**src/rtl/dram_fetch.sv**
```systemverilog
// Burst read engine: issues single-word DRAM reads under a credit limit and
// streams the returned words, in order, out of an internal FIFO.

// Generic FIFO with a combinational head read.
// Latency: a pushed word is visible at the head on the cycle after the push.
// Backpressure: a push into a full FIFO is accepted only alongside a pop.
module dram_fetch_fifo #(
  parameter int WIDTH = 32,
  parameter int DEPTH = 8
) (
  input  logic                   clk,
  input  logic                   srstn,
  input  logic                   push_i,
  input  logic [WIDTH-1:0]       push_dat_i,
  input  logic                   pop_i,
  output logic [WIDTH-1:0]       head_dat_o,
  output logic [$clog2(DEPTH):0] count_o
);
  localparam int AW = $clog2(DEPTH);

  logic [WIDTH-1:0] mem_q [DEPTH];
  logic [AW-1:0]    wr_ptr_q;
  logic [AW-1:0]    rd_ptr_q;
  logic [AW:0]      count_q;
  logic             do_push;
  logic             do_pop;

  // DEPTH is a power of two, so the count MSB alone flags full.
  always_comb begin
    do_pop  = pop_i && (count_q != '0);
    do_push = push_i && (!count_q[AW] || do_pop);
  end

  always_ff @(posedge clk or negedge srstn) begin
    if (!srstn) begin
      wr_ptr_q <= '0;
      rd_ptr_q <= '0;
      count_q  <= '0;
    end else begin
      if (do_push) wr_ptr_q <= wr_ptr_q + 1'b1;
      if (do_pop)  rd_ptr_q <= rd_ptr_q + 1'b1;
      count_q <= count_q + {{AW{1'b0}}, do_push} - {{AW{1'b0}}, do_pop};
    end
  end

  always_ff @(posedge clk) begin
    if (do_push) mem_q[wr_ptr_q] <= push_dat_i;
  end

  assign head_dat_o = mem_q[rd_ptr_q];
  assign count_o    = count_q;
endmodule

// Burst fetch controller.
// Latency: first request 1 cycle after start; output 1 cycle after each return.
// Backpressure: requests stop once buffered plus outstanding words fill the FIFO.
module dram_fetch #(
  parameter int DATA_WIDTH = 32,
  parameter int ADDR_WIDTH = 18,
  parameter int LEN_WIDTH  = 16,
  parameter int DEPTH      = 8
) (
  input  logic                  clk,
  input  logic                  srstn,
  input  logic                  start,
  input  logic [ADDR_WIDTH-1:0] base_addr,
  input  logic [LEN_WIDTH-1:0]  len,
  output logic                  busy,
  output logic                  done,
  output logic                  dram_en_rd,
  output logic [ADDR_WIDTH-1:0] dram_addr_rd,
  input  logic                  dram_valid,
  input  logic [DATA_WIDTH-1:0] dram_data,
  output logic                  out_valid,
  input  logic                  out_ready,
  output logic [DATA_WIDTH-1:0] out_data
);
  localparam int IW = $clog2(DEPTH) + 1;

  typedef enum logic [1:0] {S_IDLE, S_ISSUE, S_DRAIN, S_DONE} state_t;

  state_t                state_q;
  logic                  busy_q;
  logic                  done_q;
  logic                  en_q;
  logic [ADDR_WIDTH-1:0] addr_q;
  logic [LEN_WIDTH-1:0]  issue_left_q;
  logic [LEN_WIDTH-1:0]  deliver_left_q;
  logic [IW-1:0]         inflight_q;
  logic [IW-1:0]         inflight_d;
  logic [IW-1:0]         fifo_cnt;
  logic                  ret;
  logic                  pop;
  logic                  accept;
  logic                  issue_ok;
  logic                  credit_ok;
  int                    occ;

  // A pop this cycle frees a slot by the time a new request could return.
  always_comb begin
    ret       = dram_valid && (inflight_q != '0);
    pop       = out_valid && out_ready;
    occ       = int'(fifo_cnt) + int'(inflight_q) - int'(pop);
    credit_ok = occ < DEPTH;
    accept    = (state_q == S_IDLE) && start && (len != '0);
    issue_ok  = (state_q == S_ISSUE) && (issue_left_q != '0) && credit_ok;
    inflight_d = inflight_q + IW'(accept || issue_ok) - IW'(ret);
  end

  always_ff @(posedge clk or negedge srstn) begin
    if (!srstn) begin
      state_q        <= S_IDLE;
      busy_q         <= 1'b0;
      done_q         <= 1'b0;
      en_q           <= 1'b0;
      addr_q         <= '0;
      issue_left_q   <= '0;
      deliver_left_q <= '0;
      inflight_q     <= '0;
    end else begin
      inflight_q <= inflight_d;
      if (pop) deliver_left_q <= deliver_left_q - LEN_WIDTH'(1);
      case (state_q)
        S_IDLE: begin
          en_q   <= 1'b0;
          done_q <= 1'b0;
          if (start) begin
            busy_q <= 1'b1;
            if (len != '0) begin
              state_q        <= (len == LEN_WIDTH'(1)) ? S_DRAIN : S_ISSUE;
              en_q           <= 1'b1;
              addr_q         <= base_addr;
              issue_left_q   <= len - LEN_WIDTH'(1);
              deliver_left_q <= len;
            end else begin
              state_q <= S_DONE;
              done_q  <= 1'b1;
            end
          end
        end
        S_ISSUE: begin
          en_q <= issue_ok;
          if (issue_ok) begin
            addr_q       <= addr_q + ADDR_WIDTH'(1);
            issue_left_q <= issue_left_q - LEN_WIDTH'(1);
            if (issue_left_q == LEN_WIDTH'(1)) state_q <= S_DRAIN;
          end
        end
        S_DRAIN: begin
          en_q <= 1'b0;
          if ((deliver_left_q == '0) || (pop && deliver_left_q == LEN_WIDTH'(1))) begin
            state_q <= S_DONE;
            done_q  <= 1'b1;
          end
        end
        S_DONE: begin
          state_q <= S_IDLE;
          done_q  <= 1'b0;
          busy_q  <= 1'b0;
        end
        default: state_q <= S_IDLE;
      endcase
    end
  end

  dram_fetch_fifo #(
    .WIDTH (DATA_WIDTH),
    .DEPTH (DEPTH)
  ) u_fifo (
    .clk        (clk),
    .srstn      (srstn),
    .push_i     (ret),
    .push_dat_i (dram_data),
    .pop_i      (pop),
    .head_dat_o (out_data),
    .count_o    (fifo_cnt)
  );

  assign busy         = busy_q;
  assign done         = done_q;
  assign dram_en_rd   = en_q;
  assign dram_addr_rd = addr_q;
  assign out_valid    = (fifo_cnt != '0);
endmodule

```
**config.mk**
```make
export PLATFORM = ihp-sg13g2
export DESIGN_NAME = dram_fetch
export DESIGN_NICKNAME = d
export VERILOG_FILES = /design/src/rtl/dram_fetch.sv
export SDC_FILE = /design/constraint.sdc
export NUM_CORES = 1
export LEC_CHECK = 0
export ABC_AREA = 1
export BUFFER_PORTS_ARGS = -buffer_cell sg13g2_buf_2
export CAP_MARGIN = 40
export CORE_MARGIN = 24
export CORE_UTILIZATION = 25
export DETAILED_ROUTE_END_ITERATION = 7
export PLACE_DENSITY = 0.54
export SETUP_SLACK_MARGIN = 0.02
export SYNTH_ARGS = -nofsm -noshare
export SYNTH_HDL_FRONTEND = slang
export SYNTH_SLANG_ARGS = --single-unit
```
**constraint.sdc**
```tcl
create_clock -name clk -period 1.6 [get_ports clk]
set_input_delay 0.24 -clock clk [delete_from_list [all_inputs] [get_ports clk]]
set_output_delay 0.24 -clock clk [all_outputs]
set_load 0.05 [all_outputs]
```
==> results of run 1 <==
routing by layer:
metal,GRT usage,vias up,share of wire
Metal3,0.0959,122,0.47
Metal1,-,7289,-
Metal2,0.128,6363,0.52
Metal5,0,-,0
Metal4,0,0,0.010
flip-flops by register name, indices dropped and copies added, names as in the netlist:
register         count
done                 1
u_fifo.wr_ptr_q      3
u_fifo.mem_q       256
busy                 1
dram_addr_rd        18
u_fifo.rd_ptr_q      3
deliver_left_q      16
issue_left_q        16
inflight_q           4
dram_en_rd           1
u_fifo.count_o       4
state_q              2
path summary, 6_finish.rpt:
path	from	to	slack (ns)	depth (start not counted)
max	u_fifo.rd_ptr_q[0]	out_data[4]	-0.008	7
min	base_addr[13]	dram_addr_rd[13]	0.14	3
max reg2reg	dram_addr_rd[1]	dram_addr_rd[1]	0.04	18
min reg2reg	u_fifo.mem_q[0][3]	u_fifo.mem_q[0][3]	0.29	2
max in group asynchronous	srstn	deliver_left_q[6]	0.89	3
min in group asynchronous	srstn	dram_addr_rd[9]	0.18	1
per-stage QoR:
step	hold slack [ns]	setup TNS [ns]	total power, mW	utilization	std cells
after floorplan	0.266	0	25.0	-	2019
after CTS	0.0841	-0.767	39.1	0.328	2384
after global placement	0.276	-1.53	29.0	0.294	2307
after global routing	0.101	-3.06	41.6	0.335	2429
after detailed placement	0.279	-3.67	29.2	0.294	2307
final	0.145	-0.00887	39.5	0.335	2429
final cells by class:
class / count / area share
Clock buffer: 57 / 0.0688
Timing Repair Buffer: 470 / 0.143
Clock inverter: 2 / 0.000338
Inverter: 149 / 0.0223
Multi-Input combinational cell: 1170 / 0.292
Tie cell: 256 / 0.0494
Sequential cell: 325 / 0.424
power by group:
group	total (mW)	switching [mW]	internal (mW)
sequential	17.5	1.35	16.1
clock	7.81	2.63	5.18
combinational	14.2	7.81	6.39
cell usage in the layout (no fill, tap or decap), types with 12 or more instances in the layout:
cell type / n
a21oi_1: 59
nor2_2: 22
a21oi_2: 15
dfrbpq_2: 12
nand2_1: 346
mux2_1: 24
nor2b_1: 18
nand3_1: 49
a22oi_1: 40
buf_1: 205
o21ai_1: 346
tiehi: 256
a21o_1: 21
buf_2: 147
dfrbpq_1: 313
nand2_2: 19
nor2_1: 47
buf_8: 71
inv_1: 138
nand2b_1: 48
buf_4: 41
xnor2_1: 22
a221oi_1: 51
buf_16: 63
repair_timing:
action / CTS / global route
endpoints found under the setup margin: 167 / 206
pin swaps: 34 / 54
resized for setup: 172 / 86
hold buffers: 0 / 0
setup buffers: 18 / 46
hold endpoints to repair: 0 / 0
critical path: cells and delay by family, from the launching register on:
kind,cells,cell delay [ns]
buf+inv,4,0.42
compound gates,2,0.35
flops,1,0.25
simple gates,1,0.06
cell families (layout without fill, tap and decap cells):
group,Yosys count,in the layout,share of synthesized area
compound gates,532,532,0.184
xor+xnor,27,27,0.0137
buf+inv,268,678,0.0630
flops,325,325,0.558
mux,24,24,0.0153
other cells,1,256,0.000255
simple gates,587,587,0.165
==> impl_metrics.env, run 1 <==
export IMPL_synth_seq_area_share=0.558
export IMPL_syn_area_um2=28500
export IMPL_power_leakage_nw=4900
export IMPL_period_needed_ns=1.61
export IMPL_synth_most_common_cell="nand2_1"
export IMPL_seq_area_um2=15900
export IMPL_clock_sinks=325
export IMPL_synthTopCellsByArea="dfrbpq_1 56%, o21ai_1 11%, nand2_1 9.0%, inv_1 2.8%, a221oi_1 2.6%"
export IMPL_hp_class="in -> reg"
export IMPL_drv_fanout=0
export IMPL_cts_tree="built"
export IMPL_post_place_ws_ns=-0.114
export IMPL_synth_cells=1764
export IMPL_routed_wirelength_mm=64.2
export IMPL_initial_utilization=0.254
export IMPL_htreeDepth=3
export IMPL_rows=88
export IMPL_multi_input_area_um2=11000
export IMPL_cp_required_ns=1.36
export IMPL_gp_congestion=0.511
export IMPL_placed_cell_area_um2=33000
export IMPL_clock_latency_ns=0.29
export IMPL_fin_nets=2493
export IMPL_die_y_um=386
export IMPL_maxSlewHeadroom=0.892
export IMPL_tap_cells=0
export IMPL_grt_pass1_wl_mm=98.0
export IMPL_powerDensity_nw_per_um2=1050
export IMPL_diodes=0
export IMPL_worst_slack_ns=-0.00817
export IMPL_grt_pass1_vias=14300
export IMPL_crit_arrival_ns=1.37
export IMPL_yosysUniqueCellTypes=32
export IMPL_yosysTopAreaCellShare=0.558
export IMPL_hold_viol=0
export IMPL_vias_per_cell=5.67
export IMPL_wl_metal2_mm=33.4
export IMPL_ys_ff_latch=325
export IMPL_synth_commonest_cells="354 x nand2_1, 346 x o21ai_1, 325 x dfrbpq_1"
export IMPL_place_hpwl_mm=48.3
export IMPL_cp_slowest_cell="dfrbpq_2"
export IMPL_max_stage_delay_ns=0.25
export IMPL_crit_path_start_kind="register"
export IMPL_io_buffers=124
export IMPL_antenna_found_initial=0
export IMPL_violations="negative setup slack"
export IMPL_path_clk_slew_ns=0.03
export IMPL_outcome="finished, violations left"
export IMPL_wire_per_inst_um=26.4
export IMPL_path_cells="nor2_2 -> buf_2 -> buf_8 -> buf_8 -> a221oi_1 -> a22oi_1 -> buf_8"
export IMPL_drive_gt1_frac=0.170
export IMPL_crit_fanout=6
export IMPL_grt_ovfl_total=0
export IMPL_yosysWarnings=1
export IMPL_cap_violations=0
export IMPL_slew_viol_final=0
export IMPL_die_x_um=386
export IMPL_clk_path_buf_depth=3
export IMPL_rsz0062_at_grt="true"
export IMPL_synth_ff_type="dfrbpq_1"
export IMPL_period_share=1.01
export IMPL_fillCellCount=7276
export IMPL_crit_top_cell="buf_8"
export IMPL_cts_buffers=50
export IMPL_critPathCaptureType="output pin"
export IMPL_worst_pin_slew_ns=0.270
export IMPL_design_die_area_um2=149000
export IMPL_clock_root_buffer="buf_16"
export IMPL_clock_skew_ns=0.00836
export IMPL_drt_first_pass_iters=4
export IMPL_setup_viol=2
export IMPL_final_area_um2=37600
export IMPL_vdd_drop_max_uv=21700
export IMPL_pin_count=125
export IMPL_drtIter0Drc=531
export IMPL_avgSynthCellArea_um2=16.2
export IMPL_grt_max_degree=9
export IMPL_vias=13800
export IMPL_metal3_length_mm=30.2
export IMPL_route_metal4_wl_um=658
export IMPL_criticalPathCategory="reg -> out"
export IMPL_area_growth_pct=31.8
export IMPL_drc_errors=0
export IMPL_fmax_mhz=622
export IMPL_yosysTopAreaCell="dfrbpq_1"
export IMPL_core_area_um2=112000
export IMPL_grtUsageTotal=0.0553
export IMPL_ant_nets=0
No activity file was read; power rests on OpenSTA's default activity.
==> inputs of run 2 (changes only) <==
--- a/config.mk
+++ b/config.mk
@@ -11,7 +11,6 @@
 export CORE_MARGIN = 24
 export CORE_UTILIZATION = 25
 export DETAILED_ROUTE_END_ITERATION = 7
-export PLACE_DENSITY = 0.54
 export SETUP_SLACK_MARGIN = 0.02
 export SYNTH_ARGS = -nofsm -noshare
 export SYNTH_HDL_FRONTEND = slang
==> constraint.sdc (replaced) <==
create_clock -name clk -period 2 [get_ports clk]
set_input_delay 0.3 -clock clk [delete_from_list [all_inputs] [get_ports clk]]
set_output_delay 0.3 -clock clk [all_outputs]
set_load 0.05 [all_outputs]
==> impl_metrics.env, run 2 (synthesis gave the netlist of run 1 again) <==
export IMPL_fmax_mhz=536
export IMPL_seq_area_um2=15900
export IMPL_hold_start="base_addr[13]"
export IMPL_numPlacedInstances=2219
export IMPL_drt_first_pass_iters=4
export IMPL_intPower_mw=20.3
export IMPL_crit_path_start_kind="register"
export IMPL_critPathLaunch="u_fifo.rd_ptr_q[0]"
export IMPL_p_sw_frac=0.303
export IMPL_area_growth_pct=21.9
export IMPL_endpoint="out_data[13]"
export IMPL_r2r_cells=11
export IMPL_power_leakage_nw=5020
export IMPL_fillCellCount=7424
export IMPL_grtUsageTotal=0.0528
export IMPL_grt_pass1_vias=13500
export IMPL_crit_fanout=7
export IMPL_r2r_start="inflight_q[1]"
export IMPL_ant_nets=0
export IMPL_period_needed_ns=1.87
export IMPL_die_x_um=386
export IMPL_clk_path_buf_depth=3
export IMPL_grt_max_degree=9
export IMPL_hp_class="in -> reg"
export IMPL_slew_viol_final=0
export IMPL_hold_ws_ns=0.206
export IMPL_final_area_um2=34800
export IMPL_cts_tree="built"
export IMPL_crit_top_cell="buf_1"
export IMPL_path_cells="nand2_1 -> inv_2 -> buf_8 -> buf_1 -> buf_1 -> a21o_1 -> a221oi_1 -> a21oi_1 -> buf_2"
export IMPL_clock_sinks=325
export IMPL_diodes=0
export IMPL_cp_slowest_cell="dfrbpq_1"
export IMPL_stdcell_count=2277
export IMPL_p_switching_mw=8.85
export IMPL_tap_cells=0
export IMPL_critPathCaptureType="output pin"
export IMPL_p_seq_frac=0.478
export IMPL_vias=13000
export IMPL_drc_errors=0
export IMPL_die_y_um=386
export IMPL_cts_setup_buffers=0
export IMPL_outcome="complete, no violations"
export IMPL_total_power_mw=29.2
export IMPL_io_buffers=124
export IMPL_crit_arrival_ns=1.57
export IMPL_cap_violations=0
export IMPL_final_common_cell="nand2_1"
export IMPL_powerDensity_nw_per_um2=839
export IMPL_p_clk_frac=0.213
export IMPL_routed_wirelength_mm=61.0
export IMPL_clock_root_buffer="buf_16"
export IMPL_grt_ovfl_total=0
export IMPL_cts_buffers=50
export IMPL_criticalPathCategory="reg -> out"
export IMPL_worst_pin_slew_ns=0.300
export IMPL_maxSlewHeadroom=0.881
export IMPL_wire_per_inst_um=26.8
export IMPL_place_hpwl_mm=46.8
export IMPL_final_cell_mix="353 x nand2_1, 346 x o21ai_1, 325 x dfrbpq_1"
export IMPL_period_share=0.933
export IMPL_setup_viol=0
export IMPL_clock_latency_ns=0.28
export IMPL_vias_per_cell=5.70
export IMPL_drv_fanout=0
export IMPL_gp_congestion=0.516
export IMPL_largest_register="u_fifo.mem_q"
export IMPL_p_comb_frac=0.308
export IMPL_htreeDepth=3
export IMPL_grt_pass1_wl_mm=92.8
export IMPL_max_stage_delay_ns=0.21
export IMPL_initial_utilization=0.254
export IMPL_pin_count=125
export IMPL_core_area_um2=112000
export IMPL_placed_cell_area_um2=32000
export IMPL_largest_reg_flops=256
export IMPL_design_die_area_um2=149000
export IMPL_hold_viol=0
export IMPL_rsz0062_at_grt="true"
export IMPL_vdd_drop_max_uv=11700
export IMPL_rrSetupSlack_ns=0.20
export IMPL_fin_nets=2342
export IMPL_antenna_found_initial=0
export IMPL_rows=88
export IMPL_path_clk_slew_ns=0.02
export IMPL_drtIter0Drc=558
export IMPL_rr_endpoint="u_fifo.mem_q[6][23]"
export IMPL_drive_gt1_frac=0.118
export IMPL_multi_input_area_um2=10800
export IMPL_cp_required_ns=1.70
export IMPL_clock_skew_ns=0.00933
==> run 2: worst max-delay path: cells and delay by family, from the launching register on <==
family                 cells  cell delay, ns
and+or+nand+nor            1            0.09
AOI/OAI and AO/OA          3            0.27
DFF                        1            0.21
buffers and inverters      5            0.72
==> run 2: metrics by stage <==
stage | TNS, ns | worst slack, ns | utilization
4_1_cts | 0 | 0.0329 | 0.309
3_3_place_gp | 0 | 0.0953 | 0.285
6_report | 0 | 0.135 | 0.310
5_1_grt | 0 | 0.0107 | 0.310
3_5_place_dp | -0.00862 | -0.00862 | 0.285
2_1_floorplan | 0 | 0.311 | -
==> run 2: worst min-delay path by stage <==
stage                         endpoint  depth (start not counted)
CTS                   dram_addr_rd[13]                          3
global route          dram_addr_rd[13]                          3
floorplan           u_fifo.mem_q[0][0]                          2
detailed placement  u_fifo.mem_q[7][1]                          2
finish                dram_addr_rd[13]                          3
global placement    u_fifo.mem_q[7][9]                          2
==> run 2: metal layers <==
metal   wire (um)  up-vias  GRT usage
Metal5         23        -          0
Metal4        763        2   0.000198
Metal2      30900     5834      0.120
Metal1          -     6993          -
Metal3      29300      157     0.0935
==> run 2: cell type report <==
| class | count | share of cell area |
|---|---|---|
| flip-flops and latches | 325 | 0.458 |
| multi-input cells | 1170 | 0.311 |
| repair buffers | 319 | 0.0788 |
| clock buffers | 58 | 0.0751 |
| tie cells | 256 | 0.0535 |
| inverters | 149 | 0.0235 |
==> run 2: power groups by stage <==
stage	clock network [mW]	registers, mW	logic [mW]
5_1_grt	6.55	14.2	10.1
3_5_place_dp	0	14.0	8.92
2_1_floorplan	0	14.0	6.04
6_report	6.23	13.9	8.99
3_3_place_gp	0	14.0	8.81
4_1_cts	6.29	14.0	9.01
==> run 2: what timing repair did <==
action / 4_1_cts / 5_1_grt
setup endpoints to repair: 17 / 28
hold buffers: 0 / 0
resized for setup: 9 / 25
pin swaps: 0 / 1
==> inputs of run 3 (changes only) <==
--- a/config.mk
+++ b/config.mk
@@ -5,12 +5,13 @@
 export SDC_FILE = /design/constraint.sdc
 export NUM_CORES = 1
 export LEC_CHECK = 0
-export ABC_AREA = 1
 export BUFFER_PORTS_ARGS = -buffer_cell sg13g2_buf_2
 export CAP_MARGIN = 40
 export CORE_MARGIN = 24
-export CORE_UTILIZATION = 25
+export CORE_UTILIZATION = 55
 export DETAILED_ROUTE_END_ITERATION = 7
+export MAX_ROUTING_LAYER = Metal4
+export PLACE_DENSITY = 0.77
 export SETUP_SLACK_MARGIN = 0.02
 export SYNTH_ARGS = -nofsm -noshare
 export SYNTH_HDL_FRONTEND = slang
==> impl_metrics.env, run 3 <==
export IMPL_power_leakage_nw=1310
export IMPL_cts_resized=0
export IMPL_ant_nets=0
export IMPL_htreeDepth=3
export IMPL_fillCellCount=2217
export IMPL_cap_violations=0
export IMPL_place_hpwl_mm=37.1
export IMPL_crit_fanout=8
export IMPL_largest_register="u_fifo.mem_q"
export IMPL_rr_endpoint="u_fifo.mem_q[4][27]"
export IMPL_p_sw_frac=0.251
export IMPL_maxSlewHeadroom=0.857
export IMPL_criticalPathCategory="reg -> out"
export IMPL_grt_pass1_wl_mm=76.9
export IMPL_syn_area_um2=28700
export IMPL_drt_first_pass_iters=5
export IMPL_seq_area_um2=15900
export IMPL_p_clk_frac=0.205
export IMPL_rrSetupSlack_ns=0.25
export IMPL_yosysUniqueCellTypes=34
export IMPL_period_needed_ns=1.82
export IMPL_pin_count=125
export IMPL_min_path_cells=3
export IMPL_tap_cells=0
export IMPL_cts_tree="built"
export IMPL_design_die_area_um2=76300
export IMPL_drv_fanout=0
export IMPL_setup_viol=0
export IMPL_io_buffers=124
export IMPL_largest_reg_flops=256
export IMPL_cp_required_ns=1.70
export IMPL_clock_latency_ns=0.32
export IMPL_p_switching_mw=6.99
export IMPL_hold_viol=0
export IMPL_die_x_um=276
export IMPL_fmax_mhz=550
export IMPL_core_area_um2=50800
export IMPL_r2r_cells=7
export IMPL_p_seq_frac=0.499
export IMPL_grt_pass1_vias=11100
export IMPL_area_growth_pct=18.6
export IMPL_clock_root_buffer="buf_8"
export IMPL_holdPathEnd="deliver_left_q[13]"
export IMPL_grt_max_degree=9
export IMPL_vias_per_cell=6.10
export IMPL_clock_skew_ns=0.00886
export IMPL_avgSynthCellArea_um2=23.3
export IMPL_outcome="complete, no violations"
export IMPL_powerDensity_nw_per_um2=821
export IMPL_intPower_mw=20.9
export IMPL_synth_seq_area_share=0.555
export IMPL_total_power_mw=27.9
export IMPL_grtUsageTotal=0.116
export IMPL_grt_ovfl_total=0
export IMPL_synthTopCellsByArea="dfrbpq_1 56%, mux2_1 18%, mux4_1 8.5%, o21ai_1 2.7%, buf_1 2.1%"
export IMPL_yosysTopAreaCell="dfrbpq_1"
export IMPL_drtIter0Drc=493
export IMPL_drc_errors=0
export IMPL_yosysTopAreaCellShare=0.555
export IMPL_crit_arrival_ns=1.52
export IMPL_slew_viol_final=0
export IMPL_p_comb_frac=0.295
export IMPL_r2r_start="inflight_q[2]"
export IMPL_vias=10100
export IMPL_stdcell_count=1664
export IMPL_tns_ns=0
export IMPL_period_share=0.909
export IMPL_synth_commonest_cells="325 x dfrbpq_1, 289 x mux2_1, 86 x o21ai_1"
export IMPL_hold_start="len[13]"
export IMPL_clock_sinks=325
export IMPL_die_y_um=276
export IMPL_numPlacedInstances=1606
export IMPL_crit_path_start_kind="register"
export IMPL_rows=59
export IMPL_cts_buffers=50
export IMPL_hp_class="in -> reg"
export IMPL_routed_wirelength_mm=49.7
export IMPL_drive_gt1_frac=0.133
export IMPL_rsz0062_at_grt="false"
export IMPL_worst_pin_slew_ns=0.360
export IMPL_synth_ff_type="dfrbpq_1"
export IMPL_diodes=0
export IMPL_synth_cells=1232
export IMPL_synth_most_common_cell="dfrbpq_1"
export IMPL_final_cell_mix="325 x dfrbpq_1, 289 x mux2_1, 256 x tiehi"
export IMPL_cts_setup_buffers=0
export IMPL_critPathCaptureType="output pin"
export IMPL_final_common_cell="dfrbpq_1"
export IMPL_path_clk_slew_ns=0.03
export IMPL_cts_hold_buf=0
export IMPL_ys_ff_latch=325
export IMPL_antenna_found_initial=0
export IMPL_yosysWarnings=1
export IMPL_wire_per_inst_um=29.9
export IMPL_clk_path_buf_depth=3
export IMPL_fin_nets=1729
export IMPL_vdd_drop_max_uv=14400
export IMPL_multi_input_area_um2=11500
export IMPL_gp_congestion=0.654
export IMPL_initial_utilization=0.564
-- run 3: stage by stage --
| stage | utilization | setup slack (ns) | instance area (um2) | hold WS, ns |
|---|---|---|---|---|
| 6_report | 0.668 | 0.183 | 34000 | 0.179 |
| 3_5_place_dp | 0.621 | 0.261 | 31600 | 0.289 |
| 2_1_floorplan | - | 0.229 | 30500 | 0.270 |
| 3_3_place_gp | 0.621 | 0.299 | 31600 | 0.286 |
| 5_1_grt | 0.668 | 0.0388 | 34000 | 0.155 |
| 4_1_cts | 0.668 | 0.0632 | 34000 | 0.146 |
-- run 3: logic make-up (layout without fill, tap and decap cells) --
kind of cell	count (synthesis)	in the layout	synth area share
buf+inv	156	333	0.0417
mux	353	353	0.268
other cells	1	256	0.000253
xor+xnor	33	33	0.0167
compound gates	158	158	0.0526
simple gates	206	206	0.0653
flops	325	325	0.555
-- run 3: cell type report --
| type | count | area share |
|---|---|---|
| clock buffers | 58 | 0.0710 |
| inverters | 30 | 0.00480 |
| multi-input cells | 750 | 0.340 |
| flip-flops and latches | 325 | 0.468 |
| tie cells | 256 | 0.0547 |
| repair buffers | 245 | 0.0614 |
-- run 3: worst max-delay path by stage --
stage          cells past startpoint                  end  slack [ns]                from
6_report                           5         out_data[21]        0.18  u_fifo.rd_ptr_q[1]
2_1_floorplan                      5         out_data[10]        0.23  u_fifo.rd_ptr_q[0]
5_1_grt                            5         out_data[21]        0.04  u_fifo.rd_ptr_q[1]
3_3_place_gp                       9  u_fifo.mem_q[5][20]        0.30           out_ready
4_1_cts                            5         out_data[11]        0.06  u_fifo.rd_ptr_q[0]
3_5_place_dp                       9  u_fifo.mem_q[5][22]        0.26           out_ready
-- run 3: layer usage --
layer	routed length [um]	track usage	vias to the layer above
Metal5	0	-	-
Metal4	597	0.00129	0
Metal3	21900	0.135	110
Metal2	27200	0.206	4684
Metal1	-	-	5352
-- run 3: power groups by stage --
stage / Combinational, mW / Sequential (mW) / Clock [mW]
detailed placement: 8.26 / 14.0 / 0
floorplan: 6.57 / 13.6 / 0
global route: 8.84 / 14.2 / 6.00
CTS: 8.34 / 13.9 / 5.77
global placement: 8.14 / 13.9 / 0
finish: 8.24 / 13.9 / 5.73
-- run 3: worst max-delay path, cell delays in order (launching register included) --
cell and delay [ns]:
dfrbpq_1 0.22, buf_1 0.22, buf_1 0.27, mux4_1 0.21
mux2_1 0.13, buf_2 0.14
